<file path="src/rtl/pixel_beat_fifo.sv">
`default_nettype none
// +--------------------------------------------------------------------------+
// | Module      : pixel_beat_fifo                                            |
// | Description : First-word-fall-through elastic buffer for 8-pixel RGB     |
// |               beats. Tags each stored beat with start-of-frame and       |
// |               end-of-line flags derived from a write-side raster counter,|
// |               and pulses frame_done when the last beat of a frame leaves.|
// | Ports       : aclk, areset         - clock, sync active-high reset       |
// |               frame_restart        - sync flush (same effect as reset)   |
// |               in_valid/in_ready    - write handshake, in_rgb payload     |
// |               out_valid/out_ready  - read handshake, head entry on       |
// |                                      out_rgb/out_sof/out_eol             |
// |               level                - occupancy 0..DEPTH                  |
// |               frame_done           - 1-cycle pulse after final pop       |
// | Revision    : 1.0 - initial release                                      |
// +--------------------------------------------------------------------------+
module pixel_beat_fifo #(
  parameter int X_SIZE       = 1024,
  parameter int Y_SIZE       = 576,
  parameter int PIX_PER_BEAT = 8,
  parameter int PIX_W        = 24,
  parameter int DEPTH        = 16
) (
  input  logic                            aclk,
  input  logic                            areset,
  input  logic                            frame_restart,
  input  logic                            in_valid,
  output logic                            in_ready,
  input  logic [PIX_PER_BEAT*PIX_W-1:0]   in_rgb,
  output logic                            out_valid,
  input  logic                            out_ready,
  output logic [PIX_PER_BEAT*PIX_W-1:0]   out_rgb,
  output logic                            out_sof,
  output logic                            out_eol,
  output logic [$clog2(DEPTH):0]          level,
  output logic                            frame_done
);

  localparam int DATA_W  = PIX_PER_BEAT * PIX_W;
  localparam int AW      = $clog2(DEPTH);
  localparam int LW      = AW + 1;
  // Entry layout: {last, eol, sof, rgb}
  localparam int ENTRY_W = DATA_W + 3;

  localparam logic [10:0]   WX_LAST    = 11'(X_SIZE - PIX_PER_BEAT);
  localparam logic [10:0]   WX_STEP    = 11'(PIX_PER_BEAT);
  localparam logic [9:0]    WY_LAST    = 10'(Y_SIZE - 1);
  localparam logic [LW-1:0] LEVEL_FULL = LW'(DEPTH);
  localparam logic [LW-1:0] LEVEL_ONE  = LW'(1);
  localparam logic [AW-1:0] PTR_ONE    = AW'(1);

  logic [ENTRY_W-1:0] mem [DEPTH];
  logic [AW-1:0]      wr_ptr;
  logic [AW-1:0]      rd_ptr;
  logic [10:0]        wx;
  logic [9:0]         wy;
  logic [ENTRY_W-1:0] head;

  logic flush;
  logic full;
  logic empty;
  logic push;
  logic pop;
  logic sof_tag;
  logic eol_tag;
  logic last_tag;

  assign flush    = areset | frame_restart;
  assign full     = (level == LEVEL_FULL);
  assign empty    = (level == '0);

  // in_ready deliberately ignores a same-cycle pop: no pass-through at full.
  assign in_ready = ~full & ~flush;
  // Derived from registered occupancy only, so no in_valid -> out_valid path.
  assign out_valid = ~empty;

  assign push = in_valid & in_ready;
  assign pop  = out_valid & out_ready;

  assign sof_tag  = (wx == '0) && (wy == '0);
  assign eol_tag  = (wx == WX_LAST);
  // Marks the final beat of the frame so frame_done needs no read-side counter.
  assign last_tag = eol_tag && (wy == WY_LAST);

  assign head     = mem[rd_ptr];
  assign out_rgb  = head[DATA_W-1:0];
  assign out_sof  = head[DATA_W];
  assign out_eol  = head[DATA_W+1];

  // Storage has no reset; stale entries are unreachable once level is 0.
  always_ff @(posedge aclk) begin
    if (push) begin
      mem[wr_ptr] <= {last_tag, eol_tag, sof_tag, in_rgb};
    end
  end

  always_ff @(posedge aclk) begin
    if (flush) begin
      wr_ptr <= '0;
      rd_ptr <= '0;
      level  <= '0;
    end else begin
      if (push) begin
        wr_ptr <= wr_ptr + PTR_ONE;
      end
      if (pop) begin
        rd_ptr <= rd_ptr + PTR_ONE;
      end
      case ({push, pop})
        2'b10:   level <= level + LEVEL_ONE;
        2'b01:   level <= level - LEVEL_ONE;
        default: level <= level;
      endcase
    end
  end

  // Write-side raster position, advanced once per accepted beat.
  always_ff @(posedge aclk) begin
    if (flush) begin
      wx <= '0;
      wy <= '0;
    end else if (push) begin
      if (eol_tag) begin
        wx <= '0;
        wy <= (wy == WY_LAST) ? '0 : wy + 10'd1;
      end else begin
        wx <= wx + WX_STEP;
      end
    end
  end

  always_ff @(posedge aclk) begin
    if (flush) begin
      frame_done <= 1'b0;
    end else begin
      frame_done <= pop & head[ENTRY_W-1];
    end
  end

endmodule
`default_nettype wire

</file>
<file path="config.mk">
export PLATFORM = asap7
export DESIGN_NAME = pixel_beat_fifo
export DESIGN_NICKNAME = d
export VERILOG_FILES = /design/src/rtl/pixel_beat_fifo.sv
export SDC_FILE = /design/constraint.sdc
export NUM_CORES = 2
export LEC_CHECK = 0
export ABC_AREA = 0
export BUFFER_PORTS_ARGS = -buffer_cell BUFx2_ASAP7_75t_R
export CAP_MARGIN = 30
export CELL_PAD_IN_SITES_DETAIL_PLACEMENT = 2
export CELL_PAD_IN_SITES_GLOBAL_PLACEMENT = 2
export CORE_ASPECT_RATIO = 0.75
export CORE_MARGIN = 1.2
export CORE_UTILIZATION = 35
export CORNER = WC
export DETAILED_ROUTE_END_ITERATION = 6
export GPL_ROUTABILITY_DRIVEN = 0
export PLACE_DENSITY = 0.68
export SETUP_SLACK_MARGIN = 40.0
export SYNTH_ARGS = -nofsm -noshare
export SYNTH_HDL_FRONTEND = slang
export SYNTH_SLANG_ARGS = --single-unit
</file>
<file path="constraint.sdc">
# times in ps, capacitances in fF
create_clock -name aclk -period 1720 [get_ports aclk]
set_input_delay 516 -clock aclk [delete_from_list [all_inputs] [get_ports aclk]]
set_output_delay 516 -clock aclk [all_outputs]
set_load 10 [all_outputs]
</file>
==> results.json <==
{
  "routedWlPerCell_um": 3.524,
  "synth.largest_area_cell": "DFFHQNx1_ASAP7_75t_R",
  "synth_top_cells_by_area": "DFFHQNx1_ASAP7_75t_R, NAND2x1_ASAP7_75t_R, OA21x2_ASAP7_75t_R, AO21x1_ASAP7_75t_R, OA211x2_ASAP7_75t_R",
  "antenna-diode-count": 0,
  "io_buffer_count": 398,
  "power.net_switching_uw": 966.5,
  "hpwlAfterDp_um": 35300,
  "dieHeight_um": 69.90,
  "m4_length_um": 3349,
  "worstPathBufferInverterCount": 3,
  "initial_core_utilization_pct": 35.18,
  "worst_setup_path_start_kind": "flip-flop",
  "total_power_draw_mw": 4.046,
  "hold_path_startpoint": "mem[6][151]$_DFFE_PP_",
  "flow.area_growth_from_synthesis_pct": 3.640,
  "route.layer.m2.wl_um": 28740,
  "final.period_utilization_pct": 87.15,
  "ys.warnings.count": 1,
  "async_reset_ff_share_pct": 0,
  "timing.hold.worst_path_depth": 2,
  "drt_iter0_markers": 2824,
  "yosys.cell_types.count": 39,
  "min_to": "mem[6][151]$_DFFE_PP_",
  "num_io_pins": 399,
  "max_slew_violations": 0,
  "worst_path_largest_cell_delay_ps": 175,
  "via_per_inst": 8.509,
  "share_seq_of_total_power_pct": 46.0,
  "route.final.wire_length_um": 61090,
  "setup_violations": 0,
  "syn-cell-area_um2": 2126,
  "timing.reg2reg.setup_slack_ps": 933,
  "worstMarginPinSlew_ps": 279.4,
  "sw_frac_of_total_pct": 23.89,
  "crit_path_frequent_cell": "OA211x2_ASAP7_75t_R",
  "worst_slew_margin_rel_pct": 12.67,
  "final_nets": 16520,
  "synth_seq_area_share_pct": 43.28,
  "powerDensity_nw_per_um2": 1836,
  "hold_slack_ps": 96.90,
  "share_of_power_burned_in_the_clock_network_pct": 40.9,
  "tritoncts_num_sinks": 3156,
  "worst_path_max_delay_cell": "DFFHQNx3_ASAP7_75t_R",
  "die_area_um2": 6459,
  "postCtsResizedCells": 0,
  "hp-class": "flip-flop to flip-flop",
  "clk_root_buffer_cell": "BUFx24_ASAP7_75t_R",
  "power_frac_comb_pct": 13.1,
  "design_area_um2": 2204,
  "core_footprint_um2": 6045,
  "required_ps": 1204,
  "drive_above_1_share_pct": 33.37,
  "grt_max_degree": 90,
  "path_delay_family": "buffers and inverters",
  "top_layer": "M6",
  "power_leakage_nw": 30680,
  "timing.setup.critical_path_class": "flip-flop to primary output",
  "synth_top_cells_by_count": "DFFHQNx1_ASAP7_75t_R, NAND2x1_ASAP7_75t_R, OA21x2_ASAP7_75t_R",
  "end_kind": "primary output",
  "r2r-start": "wr_ptr[0]$_SDFFE_PP0P_",
  "grt_first_pass_wirelength_um": 86590,
  "p_int_mw": 3.049,
  "die_w_um": 92.40,
  "max_h_tree_level": 4,
  "first_global_vias": 133300,
  "drc_viols": 0,
  "max_clock_freq_ghz": 0.6671,
  "stdcell_count": 17340,
  "antenna_violating_nets_left": 0,
  "cap_violations": 0,
  "primary_flip_flop_cell_chosen_by_synthesis_mapping": "DFFHQNx1_ASAP7_75t_R",
  "postSynthRegisterBits": 3156,
  "finClkSkew_ps": 17.16,
  "worstPathArrival_ps": 983,
  "path_clk_slew_ps": 28,
  "drtPass1Iterations": 6,
  "syn-mean-instance-area_um2": 0.1257,
  "detailroute.via_count": 147500,
  "cts-root-to-sink-buffers": 4,
  "synth.top_cell.area_share_pct": 43.28,
  "tritoncts": "built",
  "r2r-end": "mem[4][40]$_DFFE_PP_",
  "synth_fp_nets": 17120,
  "fp-row-count": 249,
  "cts_post_setup_buffers_inserted": 0,
  "globalRouteTotalUtil_pct": 10.91,
  "detailed_place.area_um2": 2099,
  "outcome": "finished, final reports clean",
  "vdd_ir_drop_max_mv": 1.027,
  "synthesis.instances": 16920,
  "finalWorstPathRequiredPeriod_ps": 1499,
  "tritoncts.num_buffers": 185,
  "skew_pair_late_insertion_delay_ps": 186,
  "hold_violations": 0,
  "cp_cell_sequence": "INVx4, BUFx6f, OA211x2, OR3x1, OA211x2, AO21x1, BUFx2",
  "grt_overflow_total": 0,
  "cts-hold-fix-buffers": 0,
  "final.setup.tns_ps": 0,
  "critPathMaxFanout": 83,
  "numPlacedInstances": 17000,
  "detailroute.wirelength.m3_um": 27600,
  "synth.most_common_cell": "DFFHQNx1_ASAP7_75t_R",
  "rsz0062_at_grt": "false",
  "worst_r2r_path_depth": 7
}
-- cell type report --
type	instances	area [um2]
clock inverter	41	6.197
multi-input combinational	10860	1028
tap	874	25.49
timing repair buffer	753	65.76
clock buffer	289	97.79
fill	34030	3841
sequential	3156	920.4
inverter	1365	59.91
-- sequential cells by signal (all words and copies together), names as in the netlist, named ones only --
| register | count |
|---|---|
| wx | 8 |
| wy | 10 |
| mem | 3120 |
| frame_done | 1 |
| rd_ptr | 4 |
| level | 5 |
| wr_ptr | 4 |
-- how the worst max path moves through the flow --
stage,slack [ps],end,cells after the start
final,221,out_rgb[119],7
after global routing,159,out_rgb[93],8
after CTS,182,out_rgb[119],7
after detailed placement,423,out_rgb[119],7
after global placement,420,out_rgb[93],8
after floorplan,446,in_ready,5
-- metrics by stage --
step	util, %	setup WS (ps)
global route	36.46	158.8
finish	36.46	221.0
CTS	36.45	182.5
floorplan	-	446.3
global placement	34.73	419.8
detailed placement	34.73	423.4
-- worst register-to-register path: stages (launching register included) --
cell                  delay, ps
DFFHQNx1_ASAP7_75t_R        144
INVx1_ASAP7_75t_R            64
OR3x1_ASAP7_75t_R            78
OR3x2_ASAP7_75t_R           127
BUFx5_ASAP7_75t_R           113
BUFx5_ASAP7_75t_R           133
NAND2x1_ASAP7_75t_R          66
OA21x2_ASAP7_75t_R           37
-- placed cells by master (no fill, tap or decap), types with 123 or more instances in the layout --
master	count
OR2x2_ASAP7_75t_R	167
AND2x2_ASAP7_75t_R	843
OR3x1_ASAP7_75t_R	425
NOR2x1_ASAP7_75t_R	606
OA211x2_ASAP7_75t_R	1311
AO21x1_ASAP7_75t_R	1955
INVx1_ASAP7_75t_R	1359
OAI21x1_ASAP7_75t_R	123
BUFx24_ASAP7_75t_R	195
NAND2x1_ASAP7_75t_R	3110
BUFx5_ASAP7_75t_R	123
AND3x1_ASAP7_75t_R	136
DFFHQNx1_ASAP7_75t_R	3152
OA21x2_ASAP7_75t_R	2047
BUFx2_ASAP7_75t_R	523
-- metal layers --
metal  track usage [%]  up-vias
M1                   -    54360
M2               28.55    87810
M3               21.19     4698
M4               1.728      639
M5               1.632        4
M6                   0        0
M7                   0        -
-- kinds of logic after synthesis --
| family | synth area share (%) |
|---|---|
| adder cells (fa/ha/maj) | 0.01920 |
| XOR/XNOR | 0.09806 |
| buffers and inverters | 8.380 |
| flip-flops | 43.28 |
| AO/OA/AOI/OAI | 26.18 |
| AND/OR/NAND/NOR | 22.04 |
-- power groups by stage --
| stage | sequential, mW | combinational (mW) | clock, mW |
|---|---|---|---|
| 2_1_floorplan | 1.91 | 0.441 | 0 |
| 3_3_place_gp | 1.92 | 0.532 | 0 |
| 3_5_place_dp | 1.92 | 0.533 | 0 |
| 4_1_cts | 1.86 | 0.536 | 1.67 |
| 5_1_grt | 1.86 | 0.555 | 1.73 |
| 6_report | 1.86 | 0.529 | 1.66 |
Power figures use the tool's default switching activity.
